## src/rtl/db_pkg.sv

```systemverilog
// db_pkg: shared channel indices, event kind codes, channel FSM states and kind encoder.
package db_pkg;
    localparam int NCH = 4;
    localparam logic [1:0] CH_HS      = 2'd0;
    localparam logic [1:0] CH_VS      = 2'd1;
    localparam logic [1:0] CH_DF_UART = 2'd2;
    localparam logic [1:0] CH_DF_VGA  = 2'd3;
    localparam logic [1:0] KIND_NONE  = 2'b00;
    localparam logic [1:0] KIND_PRESS = 2'b01;
    localparam logic [1:0] KIND_LONG  = 2'b10;
    localparam logic [1:0] KIND_REP   = 2'b11;
    typedef enum logic [1:0] {ST_IDLE, ST_PRESSED, ST_HOLD} state_t;
    // At most one pulse fires per channel per cycle; long outranks repeat outranks press.
    function automatic logic [1:0] pulse_kind(input logic press, input logic lng, input logic rep);
        return lng ? KIND_LONG : rep ? KIND_REP : press ? KIND_PRESS : KIND_NONE;
    endfunction
endpackage

```

## src/rtl/db_event_chan.sv

```systemverilog
// db_event_chan: one button channel -- edge detect, press/long/repeat FSM, toggle bit.
// Ports: clk, rst (async, active-high); lvl debounced level in;
//        press_p/long_p/rep_p registered one-cycle pulses; toggle flips on short-press release.
module db_event_chan
    import db_pkg::*;
#(
    parameter int HOLD_CYCLES   = 50_000_000,
    parameter int REPEAT_CYCLES = 10_000_000,
    parameter int CNT_W         = 26
) (
    input  logic clk,
    input  logic rst,
    input  logic lvl,
    output logic press_p,
    output logic long_p,
    output logic rep_p,
    output logic toggle
);
    localparam logic [CNT_W-1:0] HOLD_LAST = CNT_W'(HOLD_CYCLES - 1);
    localparam logic [CNT_W-1:0] REP_LAST  = CNT_W'(REPEAT_CYCLES - 1);
    state_t state_q, state_d;
    logic [CNT_W-1:0] cnt_q, cnt_d;
    logic lvl_q, press_d, long_d, rep_d, tog_d;
    logic rise;
    assign rise = lvl & ~lvl_q;
    always_ff @(posedge clk or posedge rst) begin
        if (rst) begin
            state_q <= ST_IDLE;
            cnt_q   <= '0;
            lvl_q   <= 1'b1;
            press_p <= 1'b0;
            long_p  <= 1'b0;
            rep_p   <= 1'b0;
            toggle  <= 1'b0;
        end else begin
            state_q <= state_d;
            cnt_q   <= cnt_d;
            lvl_q   <= lvl;
            press_p <= press_d;
            long_p  <= long_d;
            rep_p   <= rep_d;
            toggle  <= tog_d;
        end
    end
    // Release is tested before the threshold so a release on the threshold cycle wins.
    always_comb begin
        state_d = state_q;
        cnt_d   = cnt_q;
        press_d = 1'b0;
        long_d  = 1'b0;
        rep_d   = 1'b0;
        tog_d   = toggle;
        case (state_q)
            ST_IDLE: if (rise) begin
                state_d = ST_PRESSED;
                cnt_d   = '0;
                press_d = 1'b1;
            end
            ST_PRESSED: if (!lvl) begin
                state_d = ST_IDLE;
                tog_d   = ~toggle;
            end else if (cnt_q == HOLD_LAST) begin
                state_d = ST_HOLD;
                cnt_d   = '0;
                long_d  = 1'b1;
            end else begin
                cnt_d = cnt_q + CNT_W'(1);
            end
            ST_HOLD: if (!lvl) begin
                state_d = ST_IDLE;
            end else if (cnt_q == REP_LAST) begin
                cnt_d = '0;
                rep_d = 1'b1;
            end else begin
                cnt_d = cnt_q + CNT_W'(1);
            end
            default: state_d = ST_IDLE;
        endcase
    end
endmodule

```

## src/rtl/db_event_ctrl.sv

```systemverilog
// db_event_ctrl: four button channels feeding a priority-encoded single-entry event register.
// Ports: clk, rst (async, active-high); btn_lvl[3:0] debounced levels (HS, VS, DF_UART, DF_VGA);
//        press_p/long_p/rep_p/toggle per-channel outputs; event_valid/event_code/event_ack
//        handshake ({kind, ch}); event_ovf sticky flag for pulses that were not captured.
module db_event_ctrl
    import db_pkg::*;
#(
    parameter int HOLD_CYCLES   = 50_000_000,
    parameter int REPEAT_CYCLES = 10_000_000,
    parameter int CNT_W         = $clog2(HOLD_CYCLES > REPEAT_CYCLES ? HOLD_CYCLES : REPEAT_CYCLES)
) (
    input  logic           clk,
    input  logic           rst,
    input  logic [NCH-1:0] btn_lvl,
    output logic [NCH-1:0] press_p,
    output logic [NCH-1:0] long_p,
    output logic [NCH-1:0] rep_p,
    output logic [NCH-1:0] toggle,
    output logic           event_valid,
    output logic [3:0]     event_code,
    input  logic           event_ack,
    output logic           event_ovf
);
    logic [NCH-1:0] chan_any;
    logic [3:0] sel_code;
    logic load_ok, multi, loss;
    for (genvar c = 0; c < NCH; c++) begin : g_chan
        db_event_chan #(
            .HOLD_CYCLES  (HOLD_CYCLES),
            .REPEAT_CYCLES(REPEAT_CYCLES),
            .CNT_W        (CNT_W)
        ) u_chan (
            .clk    (clk),
            .rst    (rst),
            .lvl    (btn_lvl[c]),
            .press_p(press_p[c]),
            .long_p (long_p[c]),
            .rep_p  (rep_p[c]),
            .toggle (toggle[c])
        );
    end
    assign chan_any = press_p | long_p | rep_p;
    // Scan high to low so the lowest active channel is the last writer.
    always_comb begin
        sel_code = '0;
        for (int i = NCH - 1; i >= 0; i--)
            if (chan_any[i]) sel_code = {pulse_kind(press_p[i], long_p[i], rep_p[i]), 2'(i)};
    end
    assign load_ok = !event_valid || event_ack;
    assign multi   = |(chan_any & (chan_any - NCH'(1)));
    assign loss    = multi || (|chan_any && !load_ok);
    always_ff @(posedge clk or posedge rst) begin
        if (rst) begin
            event_valid <= 1'b0;
            event_code  <= '0;
            event_ovf   <= 1'b0;
        end else begin
            if (|chan_any && load_ok) begin
                event_valid <= 1'b1;
                event_code  <= sel_code;
            end else if (event_ack) begin
                event_valid <= 1'b0;
            end
            // An ack against an empty register is ignored, so it cannot clear the flag.
            event_ovf <= loss || (event_ovf && !(event_ack && event_valid));
        end
    end
endmodule

```

## config.mk

```make
export PLATFORM = asap7
export DESIGN_NAME = db_event_ctrl
export DESIGN_NICKNAME = d
export VERILOG_FILES = /design/src/rtl/db_pkg.sv /design/src/rtl/db_event_chan.sv /design/src/rtl/db_event_ctrl.sv
export SDC_FILE = /design/constraint.sdc
export NUM_CORES = 1
export LEC_CHECK = 0
export ABC_AREA = 1
export BUFFER_PORTS_ARGS = -buffer_cell BUFx2_ASAP7_75t_R
export CAP_MARGIN = 25
export CORE_MARGIN = 1
export CORE_UTILIZATION = 57
export CORNER = TC
export CTS_CLUSTER_SIZE = 28
export DETAILED_ROUTE_END_ITERATION = 8
export PLACE_DENSITY = 0.79
export SYNTH_ARGS = -nofsm -noshare
export SYNTH_HDL_FRONTEND = slang
export SYNTH_SLANG_ARGS = --single-unit
```

## constraint.sdc

```tcl
# times in ps, capacitances in fF
create_clock -name clk -period 550 [get_ports clk]
set_clock_uncertainty 10 [all_clocks]
set_input_delay 55 -clock clk [delete_from_list [all_inputs] [get_ports clk]]
set_output_delay 55 -clock clk [all_outputs]
set_load 3 [all_outputs]
```

==> impl.org, run 1 <==
** Clocking
- The cell sitting at the root of the clock tree is a BUFx4_ASAP7_75t_R.
- Gates resized, CTS repair :: 0
- Longest Clk Path Bufs :: 2
- Clock latency on the worst-skew pair, taken at its later pin, is 85 ps.
- Clock-pin slew was measured on the worst setup and hold paths at 16 ps.
- TritonCTS created 17 clock buffers.
- CTS built an H-tree with a depth of 4.
- CTS tree :: built
- Clock tree synthesis found a total of 138 sinks.
- Total setup buffers inserted after CTS :: 0
- Hold-fix buffers at CTS :: 9

** Placement
- Including well taps, the total number of placed cells is ~1,300.
- Placed Area :: 151 um^2
- Port Buffers :: 28
- The wire-length estimate of the detail-placed layout is 1710 um.
- Routability-driven placement congestion ratio :: 0.576

** Die
- Die X-Extent :: 17.8 um
- The die covers around 320 um^2.
- For this configuration, the core starts out at a cell density of 0.576.
- Core Region :: 247 um^2
- The die is roughly 18 um tall.
- FP Rows :: 58
- 29 I/O pins were placed.

** Timing
- Measured against its own limit, the worst slew margin works out to 0.262.
- The number of max-slew violations in the final report is 0.
- RSZ-0062 raised after global routing :: no
- At the pin with the least slew margin, the transition time is 236 ps.
- Setup total negative slack on the finished layout was measured at 0 ps.
- Setup violations remaining at the end of the flow were counted as 0.
- The clock period could shrink to 396 ps.
- Achievable frequency :: 2530 MHz
- Tightest hold margin :: -1.41 ps
- Dividing the final minimum period by the clock period gives 0.720.
- The final number of hold-violating endpoints is 7.

** Synthesis
- Count of synthesis-stage warnings from yosys :: 1
- Number of standard cells after synthesis :: 1,046
- Summing every instance area after synthesis gives roughly 140 um^2.
- In this run, distinct cell masters in the synthesized netlist total 32.
- Synthesized flop and latch total :: between 100 and 150
- After synthesis, the mean cell area works out to between 0.1 and 0.15 um^2.
- Top-area cell type share of the netlist area :: 0.368
- Of the synthesized area, sequential elements account for 0.368.
- In the post-synthesis netlist, the biggest area contributors are DFFASRHQNx1_ASAP7_75t_R, NOR2x1_ASAP7_75t_R, NAND2x1_ASAP7_75t_R, XOR2x2_ASAP7_75t_R, OAI21x1_ASAP7_75t_R.
- Of all cell types, the one taking the most synthesized area is DFFASRHQNx1_ASAP7_75t_R.

** Run status
- Violated checks :: hold timing
- The run finished, with violations left.

** Detailed routing
- Per-cell via count in the routed design :: 6.39
- Vias :: 8,563
- The detailed router finished its first iteration with around 140 violations.
- Total wirelength of the detailed-routed design :: 2250 um
- The detail route stage leaves a number of antenna-violating nets equal to 0.
- After detailed routing, the number of remaining DRC violations is 0.
- Mean routed wirelength per cell :: 1.68 um
- Before antenna repair, the detailed router went through 4 iterations.

** Power
- IR analysis of the VDD net gives a maximum drop of approximately 0.0027 V.
- For this design the ratio of total power to cell area is 4470 nW/um^2.
- Static leakage :: 0.109 uW

** Critical path
- Startpoint type of the worst setup path :: flip-flop
- Data on the critical path arrives at its endpoint at about 460 ps.
- The worst setup path is of the flip-flop to flip-flop kind.
- Slowest stage delay, CP :: 75 ps
- Type of destination of the critical path :: flip-flop
- Worst path cell trace :: INVx1, NAND2x1, AO21x1, NAND2x1, INVx2, BUFx3, NOR2x2, NOR2x1
- Required arrival time at the worst endpoint :: 612 ps
- Slowest library cell on the worst path :: NOR2x2_ASAP7_75t_R
- Among the stages of the critical path, the cell type that occurs most often is NAND2x1_ASAP7_75t_R.
- Of all nets on the critical path, the largest fanout is 18.

** Final layout
- Antenna cell count :: 0
- In the final design database the tool counted around 1,200 nets.
- The layout has 1,320 filler cells.
- For this run, the number of standard cells in the final layout without fillers is 1,340.
- Share of cells above drive strength 1 :: 0.212
- From synthesis to final layout, the design area changed by 10.3%.
- The finished cells cover 157 um^2.

** GRT
- Via count of the first global-routing pass :: approximately 8,100
- The first global-routing pass estimated 3790 um of wire.
- In the global route stage, overall resource usage came out at 0.0896.
- Entering global routing, the biggest net connects a little under 90 pins.
- Total grt overflow :: 0

** Min path
- The tightest min-delay check is of the input port to asynchronous set/reset pin type.

** Job
- Max-cap violations in this run came to 0.
[routing by layer]
layer | share of wire | wire length (um) | GRT usage | up-vias
M3 | 0.53 | 1180 | 0.189 | 316
M4 | 0.066 | 149 | 0.0202 | 36
M5 | 0.013 | 29 | 0.0172 | 0
M6 | 0 | 0 | 0 | 0
M2 | 0.39 | 885 | 0.211 | 4796
M1 | - | - | - | 3415
M7 | 0 | 0 | 0 | -
[logic make-up (layout without fill, tap and decap cells)]
family                    count (synthesis)  after routing  synth area share
DFF                                     138            138             0.368
AOI/OAI and AO/OA                        98             98            0.0769
buffers and inverters                   170            211            0.0654
xor gates and xnor gates                 83             83            0.0936
and+or+nand+nor                         556            556             0.396
other                                     1            138          0.000308
[worst paths after layout]
check | start | end | slack, ps | cells after the start
setup / recovery | g_chan[3].u_chan.state_q[0] | g_chan[3].u_chan.cnt_q[17] | 154 | 8
hold / removal | rst | g_chan[3].u_chan.cnt_q[22] | -1 | 2
setup reg to reg | g_chan[3].u_chan.state_q[0] | g_chan[3].u_chan.cnt_q[17] | 154 | 8
hold reg to reg | event_code[2] | event_code[2] | 49 | 1
max in group asynchronous | rst | g_chan[2].u_chan.cnt_q[12] | 375 | 3
min in group clk | event_ack | event_code[1] | 4 | 3
[per-stage QoR]
| step | setup slack [ps] | hold slack (ps) | utilization | power, uW |
|---|---|---|---|---|
| after CTS | 152 | 0.574 | 0.635 | 705 |
| after detailed placement | 151 | 48.6 | 0.611 | 403 |
| after global placement | 157 | 48.6 | 0.611 | 401 |
| after floorplan | 219 | 34.6 | - | 388 |
| final | 154 | -1.41 | 0.635 | 701 |
| after global routing | 133 | 0.238 | 0.635 | 724 |
[flip-flops by register name (all words and copies together) (netlist names), 4 cells and up]
register	flops
event_code	4
g_chan.u_chan.long_p	4
g_chan.u_chan.rep_p	4
g_chan.u_chan.lvl_q	4
g_chan.u_chan.toggle	4
g_chan.u_chan.cnt_q	104
g_chan.u_chan.state_q	8
g_chan.u_chan.press_p	4
[synth_stat cells]
cell	number
NAND3x2_ASAP7_75t_R	2
OR3x1_ASAP7_75t_R	18
NAND3x1_ASAP7_75t_R	37
OA21x2_ASAP7_75t_R	6
NOR3x1_ASAP7_75t_R	27
XOR2x2_ASAP7_75t_R	60
BUFx4f_ASAP7_75t_R	1
NAND2x2_ASAP7_75t_R	11
BUFx2_ASAP7_75t_R	21
BUFx12f_ASAP7_75t_R	1
NAND2x1_ASAP7_75t_R	141
AND2x2_ASAP7_75t_R	36
INVx3_ASAP7_75t_R	1
INVx2_ASAP7_75t_R	7
BUFx3_ASAP7_75t_R	5
AND4x1_ASAP7_75t_R	10
NOR2x2_ASAP7_75t_R	30
INVx1_ASAP7_75t_R	128
OR2x2_ASAP7_75t_R	5
XNOR2x2_ASAP7_75t_R	23
AOI21x1_ASAP7_75t_R	6
OA211x2_ASAP7_75t_R	2
NOR2x1_ASAP7_75t_R	206
DFFASRHQNx1_ASAP7_75t_R	138
AO21x1_ASAP7_75t_R	24
BUFx6f_ASAP7_75t_R	6
AOI211x1_ASAP7_75t_R	3
OAI22x1_ASAP7_75t_R	4
OR4x1_ASAP7_75t_R	3
TIEHIx1_ASAP7_75t_R	1
AND3x1_ASAP7_75t_R	30
OAI21x1_ASAP7_75t_R	53
[report_power, final]
part / internal, uW / switching, uW / total, uW
logic: 61.0 / 99.5 / 161
registers: 216 / 23.0 / 239
clock network: 180 / 121 / 301
total: 457 / 244 / 701
[placed cells by master, fill, tap and decap left out, drive strengths merged, types with 5 or more instances in the layout]
master / n
OA21: 6
INV: 143
OAI21: 53
AND2: 36
AND4: 10
BUF: 68
NOR2: 236
DFFASRHQN: 138
AND3: 30
AO21: 24
AOI21: 6
OR3: 18
OR2: 5
NAND3: 39
NOR3: 27
XNOR2: 23
TIEHI: 138
NAND2: 152
XOR2: 60
[final cells by class]
class | instances | area (um^2) | area share
clock buffer | 25 | 4.71 | 0.0300
clock inverter | 7 | 0.612 | 0.00390
inverter | 136 | 6.12 | 0.0390
multi-input combinational | 737 | 80.5 | 0.513
sequential | 138 | 52.3 | 0.333
tap | 116 | 3.38 | 0.0216
tie | 138 | 6.04 | 0.0385
timing repair buffer | 43 | 3.19 | 0.0203
[worst max-delay path, delay by kind of cell (launching register included)]
family	cells	cell delay [ps]
flip-flops	1	71
buffers and inverters	3	72
AO/OA/AOI/OAI	1	32
AND/OR/NAND/NOR	4	191
No activity file was read; power rests on OpenSTA's default activity.
==> run 2, diff against run 1 <==
==> constraint.sdc (replaced) <==
# times in ps, capacitances in fF
create_clock -name clk -period 328 [get_ports clk]
set_clock_uncertainty 10 [all_clocks]
set_input_delay 32.8 -clock clk [delete_from_list [all_inputs] [get_ports clk]]
set_output_delay 32.8 -clock clk [all_outputs]
set_load 3 [all_outputs]
==> impl.org, run 2 (synthesis gave the netlist of run 1 again) <==
** Timing
- For this run, the top clock speed supported by timing is 3120 MHz.
- Final critical delay including setup and external delays :: 321 ps
- In this run the tightest slew margin relative to its limit is 0.505.
- Final Hold Viols :: 0
- The number of max-slew violations in the final report came to 0.
- Least-Margin Pin Slew :: approximately 160 ps
- Final number of setup-violating endpoints :: 0
- Tcrit/Tclk final :: 0.978

** Die
- Row generation in the floorplan step produced a little under 60 rows.
- For this design the top-level I/O count stands at 29.
- Measured along the y axis, the die boundary spans 17.8 um.
- Starting utilization of the core area :: 0.576
- The core region is roughly 250 um^2.
- Die X-Extent :: 17.8 um
- The die covers 317 um^2.

** Final layout
- Number of flip-flops in the largest register :: 104
- Final core utilization :: 0.660
- Area of all placed cells without fillers :: 163 um^2
- The library cell used most frequently in the layout, excluding fill and tap cells, is NOR2x1_ASAP7_75t_R.
- Antenna cell count :: 0
- The filler cells instantiated in the layout total between 1,000 and 1,500.
- Net count reported at finish :: ~1,300
- Registers with the most flip-flops :: g_chan.u_chan.cnt_q x104, g_chan.u_chan.state_q x8
- Reg area :: 52.3 um^2
- Share of cells above drive strength 1 :: 0.255
- The multi-input combinational cells in the finished layout cover a total of 80.6 um^2.
- Commonest non-fill, non-tap cells in the layout :: NOR2x1_ASAP7_75t_R, NAND2x1_ASAP7_75t_R, DFFASRHQNx1_ASAP7_75t_R, TIEHIx1_ASAP7_75t_R, INVx1_ASAP7_75t_R
- Compared with the post-synthesis result, the final layout area differs by 14.6%.
- Biggest register :: g_chan.u_chan.cnt_q

** Critical path
- The critical path contains buffers and inverters numbering 2 combined.
- Worst path cell trace :: NOR2x2, INVx3, NOR3x1, NAND3x1, OAI21x1, NAND2x2, NOR2x2, BUFx6f, NOR2x1
- Required arrival time at the worst endpoint :: ~380 ps
- Minimum setup slack among reg-to-reg paths :: around 7.2 ps
- The worst setup path is captured at a flip-flop.
- Top cell by count, worst path :: NOR2x2_ASAP7_75t_R
- On the critical path the largest part of the delay comes from simple AND/OR/NAND/NOR gates.
- WP data arrival :: approximately 370 ps
- In this run the worst path has a maximum fanout of 8.
- The critical path is of the flip-flop to flip-flop type.
- Startpoint type of the worst setup path :: flip-flop
- For this run, the slowest stage of the critical path takes 87 ps.
- The slowest stage of the critical path is the DFFASRHQNx1_ASAP7_75t_R cell.

** Clocking
- In this run the number of H-tree levels came out at 4.
- In this run the deepest clock path goes through 2 buffers.
- Clock tree synthesis selected as its root buffer the cell BUFx4_ASAP7_75t_R.
- TritonCTS buffer count :: 17
- Skew-Pair Late Insertion Delay :: 86 ps
- Clock Pin Slew Worst Setup and Hold Paths :: ~15 ps
- CTS tree :: built
- For this design, the sink count on the clock tree is 138.

** GRT
- After global routing the overflow that remains totals 0.
- Pin count of the biggest net entering global routing :: 63
- The first global-routing pass estimated 3970 um of wire.
- The via count of the first global-routing pass was 8,439.
- In the global route stage, overall resource usage came out at 0.0940.

** Detailed routing
- Antenna-violating nets left :: 0
- Final routed DRC violation total :: 0
- Total wirelength of the detailed-routed design :: 2390 um
- The detailed router placed 8,932 vias in this run.
- Iteration-0 DRC Markers :: 148
- After detailed routing, the number of vias per cell comes to 6.34.
- The pre-antenna-repair detailed-routing pass consisted of 4 iterations.
- Mean routed wirelength per cell :: 1.70 um

** Job
- Across the run, the number of max-cap violations was 0.

** Power
- Worst vdd rail ir drop :: 0.00481 V
- Static leakage :: 0.120 uW
- The completed layout was analyzed and its total power is 1180 uW.
- Dividing total power by cell area gives a power density of 7260 nW/um^2.

** Placement
- Port Buffers :: 28
- Routability-driven placement finished with a final weighted congestion of just under 0.6.
- Placed Area :: 156 um^2
- The HPWL after detailed placement is 1880 um.

** Min path
- Worst min path class :: input port to asynchronous set/reset pin

** Run status
- Result of the run :: finished clean
run 2: cell count changes in the layout (fill, tap and decap cells not counted), moves of 3 or more:
cell / change
INVx4_ASAP7_75t_R: -4
BUFx3_ASAP7_75t_R: +52
INVx3_ASAP7_75t_R: +4
BUFx6f_ASAP7_75t_R: +7
INVx5_ASAP7_75t_R: +3
BUFx2_ASAP7_75t_R: +9
BUFx10_ASAP7_75t_R: -3
run 2: per-stage QoR:
stage	hold slack (ps)	setup TNS, ps	std cells	setup WS, ps
6_report	4.53	0	1408	7.25
5_1_grt	4.02	-15.2	1408	-1.83
4_1_cts	5.32	0	1404	8.22
3_5_place_dp	34.3	0	1352	8.64
3_3_place_gp	33.6	0	1352	15.6
2_1_floorplan	12.4	0	1183	5.56
run 2: path summary, 6_finish.rpt:
check,from,to,cells past startpoint
max,g_chan[3].u_chan.cnt_q[10],g_chan[3].u_chan.cnt_q[16],9
min,rst,g_chan[3].u_chan.cnt_q[15],4
max reg2reg,g_chan[3].u_chan.cnt_q[10],g_chan[3].u_chan.cnt_q[16],9
min reg2reg,event_code[2],event_code[2],1
max in group asynchronous,rst,g_chan[1].u_chan.cnt_q[5],5
min in group clk,event_ack,event_ovf,5
run 2: timing repair:
item | CTS | global route
hold buffers | 20 | 0
setup buffers | 0 | 4
hold endpoints to repair | 84 | 0
gates resized for setup | 0 | 2
endpoints found under the setup margin | 0 | 50
run 2: area by class of cell:
type                       count  area share
timing repair buffer         111      0.0578
tap                          116      0.0208
clock buffer                  23      0.0262
multi-input combinational    737       0.495
sequential                   138       0.321
tie                          138      0.0371
clock inverter                 9     0.00456
inverter                     136      0.0376
run 2: power by group:
part	switching [uW]	internal (uW)
registers	39.3	362
logic	177	124
clock network	204	277
run 2: worst register-to-register path, delay by kind of cell, from the launching register on:
kind	cells	stage delay, ps
flip-flops	1	87
buffers and inverters	2	48
AO/OA/AOI/OAI	1	20
AND/OR/NAND/NOR	6	135
run 2: per-layer routing:
metal / GRT usage / vias up / wire length [um]
M7: 0 / - / 0
M6: 0 / 0 / 0
M5: 0.0114 / 0 / 21
M4: 0.0208 / 27 / 182
M3: 0.202 / 384 / 1280
M2: 0.223 / 4970 / 915
M1: - / 3551 / -
==> run 3, diff against run 2 <==
--- a/config.mk
+++ b/config.mk
@@ -8,12 +8,12 @@
 export ABC_AREA = 1
 export BUFFER_PORTS_ARGS = -buffer_cell BUFx2_ASAP7_75t_R
 export CAP_MARGIN = 25
-export CORE_MARGIN = 1
-export CORE_UTILIZATION = 57
+export CORE_ASPECT_RATIO = 0.7
+export CORE_UTILIZATION = 50
 export CORNER = TC
 export CTS_CLUSTER_SIZE = 28
 export DETAILED_ROUTE_END_ITERATION = 8
-export PLACE_DENSITY = 0.79
+export PLACE_DENSITY = 0.71
 export SYNTH_ARGS = -nofsm -noshare
 export SYNTH_HDL_FRONTEND = slang
 export SYNTH_SLANG_ARGS = --single-unit
==> impl.org, run 3 (synthesis gave the netlist of run 1 again) <==
** Timing
- Post-route setup slack :: around 11 ps
- Tightest hold margin :: roughly 4.6 ps
- Least-Margin Pin Slew :: 149 ps
- The number of max-slew violations in the final report came to 0.
- The final number of hold-violating endpoints was 0.
- Tcrit/Tclk final :: 0.966
- Achievable frequency :: 3160 MHz
- Final critical delay including setup and external delays :: 317 ps
- The worst pin sits at a relative slew slack of 0.533.
- RSZ-0062 raised after global routing :: no
- Final number of setup-violating endpoints :: 0

** Die
- During I/O placement, the number of pins put on the boundary was 29.
- For this configuration, the core starts out at a cell density of 0.514.
- Die Height :: 16.1 um
- The core region is between 200 and 300 um^2.
- After floorplanning, the core was divided into 51 placement rows.
- Die X-Extent :: 22.2 um
- The die covers 357 um^2.

** Detailed routing
- Dividing the detail-routed wire length by the instance count gives 1.73 um.
- Total wirelength of the detailed-routed design :: 2440 um
- Antenna-violating nets left :: 0
- Final routed DRC violation total :: 0
- Iteration-0 DRC Markers :: 185
- Summed over all nets, wire length on M3 after detailed routing comes to 1090 um.
- M2 routed wirelength after detailed routing :: 1130 um
- Per-cell via count in the routed design :: 6.41
- Amount of wire on M4 after detailed routing :: 187 um
- The pre-antenna-repair detailed-routing pass consisted of 4 iterations.
- Vias :: 9,047

** Power
- In this run the power spent charging and discharging nets is 430 uW.
- The share of total power dissipated in the clock network is 0.414.
- IR analysis of the VDD net gives a maximum drop of 0.00476 V.
- Static leakage :: 0.124 uW
- Combinational share of power :: 0.253
- Dividing total power by cell area gives a power density of 7260 nW/um^2.
- Of the total power, the share spent switching nets is 0.360.
- The share of total power dissipated in sequential elements is 0.334.
- Internal power comes to 764 uW.
- Post-route total power :: between 1000 and 1500 uW

** Placement
- Detailed placement ended at an HPWL of approximately 1900 um.
- During placement, the flow inserted port buffers numbering 28.
- At the end of routability-driven placement, the weighted congestion stood at 0.576.
- Summing all placed instances gives a cell area of 156 um^2.
- Prior to clock tree synthesis, the placed netlist has a worst setup slack of -2.77 ps.

** GRT
- Entering global routing, the biggest net connects 53 pins.
- The first global-routing pass estimated ~4000 um of wire.
- Total grt overflow :: 0
- Via count of the first global-routing pass :: roughly 8,000
- In the global route stage, overall resource usage came out at 0.0870.

** Critical path
- Minimum setup slack among reg-to-reg paths :: 11 ps
- Startpoint type of the worst setup path :: flip-flop
- Reg2Reg Capture Point :: g_chan[3].u_chan.cnt_q[14]
- WP data arrival :: roughly 370 ps
- The worst register-to-register path begins at g_chan[3].u_chan.cnt_q[0].
- Of all nets on the critical path, the largest fanout is 4.
- Required arrival time at the worst endpoint :: 383 ps
- The worst setup path is of the flip-flop to flip-flop kind.
- Type of destination of the critical path :: flip-flop
- Measured in cells, the most critical reg-to-reg path has a length of 7.

** Final layout
- Filler Cell Count :: between 1,000 and 1,500
- The number of antenna diodes in the final layout is 0.
- Biggest register :: g_chan.u_chan.cnt_q
- The register with the most flip-flops in the layout has approximately 100 of them.
- Multi-input logic area :: 80.8 um^2
- Layout area overhead :: 15.7%
- Leaving out fill and tap cells, the most frequent cells in the layout are NOR2x1_ASAP7_75t_R, NAND2x1_ASAP7_75t_R, DFFASRHQNx1_ASAP7_75t_R, TIEHIx1_ASAP7_75t_R, INVx1_ASAP7_75t_R.
- In the final layout, flip-flops and latches occupy roughly 52 um^2.
- Leaving out fill and tap cells, the most frequent cell in the layout is NOR2x1_ASAP7_75t_R.
- Area of all placed cells without fillers :: 165 um^2
- The largest registers in the layout are g_chan.u_chan.cnt_q x104, g_chan.u_chan.state_q x8.
- For this run, the post-layout net count is 1,303.
- Share of cells above drive strength 1 :: 0.267

** Clocking
- Clock Tree Root :: BUFx4_ASAP7_75t_R
- Skew-Pair Late Insertion Delay :: between 80 and 90 ps
- CTS tree :: built
- After clock tree synthesis, the clock-pin slew on the worst setup and hold paths is 16 ps.
- Longest Clk Path Bufs :: 2
- The H-tree was split into 4 levels.
- The clock net in this run drives a total of ~140 sinks.
- In this run, CTS created clock tree buffers numbering 17.

** Job
- The tool flagged a number of max-cap violations equal to 0.

** Min path
- In this run the most critical hold path is launched from event_ack.
- Along the worst hold path, the cell count comes to 5.
- Worst min path class :: input port to flip-flop
- The path with the worst hold slack has its endpoint at event_code[1].

** Run status
- The run finished with clean final reports.
==> run 3: worst max-delay path: stages (launching register included) <==
cell and delay, ps:
DFFASRHQNx1_ASAP7_75t_R 76, NOR2x2_ASAP7_75t_R 28, NAND2x1_ASAP7_75t_R 32, NOR2x1_ASAP7_75t_R 33, AND2x2_ASAP7_75t_R 32, NAND3x1_ASAP7_75t_R 29
XNOR2x2_ASAP7_75t_R 44, NOR2x1_ASAP7_75t_R 12
==> run 3: per-stage QoR <==
| step | utilization | TNS, ps | std cells |
|---|---|---|---|
| after CTS | 0.590 | 0 | 1399 |
| after global routing | 0.595 | 0 | 1411 |
| after detailed placement | 0.564 | -6.41 | 1344 |
| final | 0.595 | 0 | 1411 |
| after floorplan | - | 0 | 1183 |
| after global placement | 0.564 | 0 | 1344 |
==> run 3: worst max path at each step <==
stage	from	end	slack [ps]
after global placement	g_chan[0].u_chan.state_q[0]	g_chan[0].u_chan.cnt_q[14]	5
after global routing	g_chan[0].u_chan.lvl_q	g_chan[0].u_chan.cnt_q[22]	2
final	g_chan[3].u_chan.cnt_q[0]	g_chan[3].u_chan.cnt_q[14]	11
after CTS	g_chan[0].u_chan.cnt_q[0]	g_chan[0].u_chan.cnt_q[5]	4
after floorplan	g_chan[3].u_chan.cnt_q[14]	g_chan[3].u_chan.cnt_q[10]	6
after detailed placement	g_chan[1].u_chan.cnt_q[0]	g_chan[1].u_chan.cnt_q[8]	-3
==> run 3: per-layer routing <==
metal  global-route usage  up-vias  share of wire
M4                 0.0229       31          0.077
M5                 0.0138        0          0.011
M6                      0        0              0
M7                      0        -              0
M2                  0.241     5083           0.47
M1                      -     3585              -
M3                  0.152      348           0.45
==> run 3: what timing repair did <==
item,4_1_cts,5_1_grt
setup buffers,1,12
hold endpoints to repair,80,0
pin swaps,1,5
endpoints found under the setup margin,4,44
hold buffers,22,0
gates resized for setup,0,5
==> run 3: area by class of cell <==
class | instances | area share
tie cells | 138 | 0.0367
clock inverters | 11 | 0.00744
clock buffers | 21 | 0.0251
well taps | 102 | 0.0181
multi-input cells | 737 | 0.491
repair buffers | 128 | 0.0664
flip-flops and latches | 138 | 0.318
inverters | 136 | 0.0372
==> run 3: power groups by stage <==
stage                     clock network [uW]  registers, uW  logic [uW]
after floorplan                            0            404         246
after global placement                     0            408         285
after detailed placement                   0            408         287
after CTS                                501            399         296
after global routing                     518            401         318
final                                    494            398         302
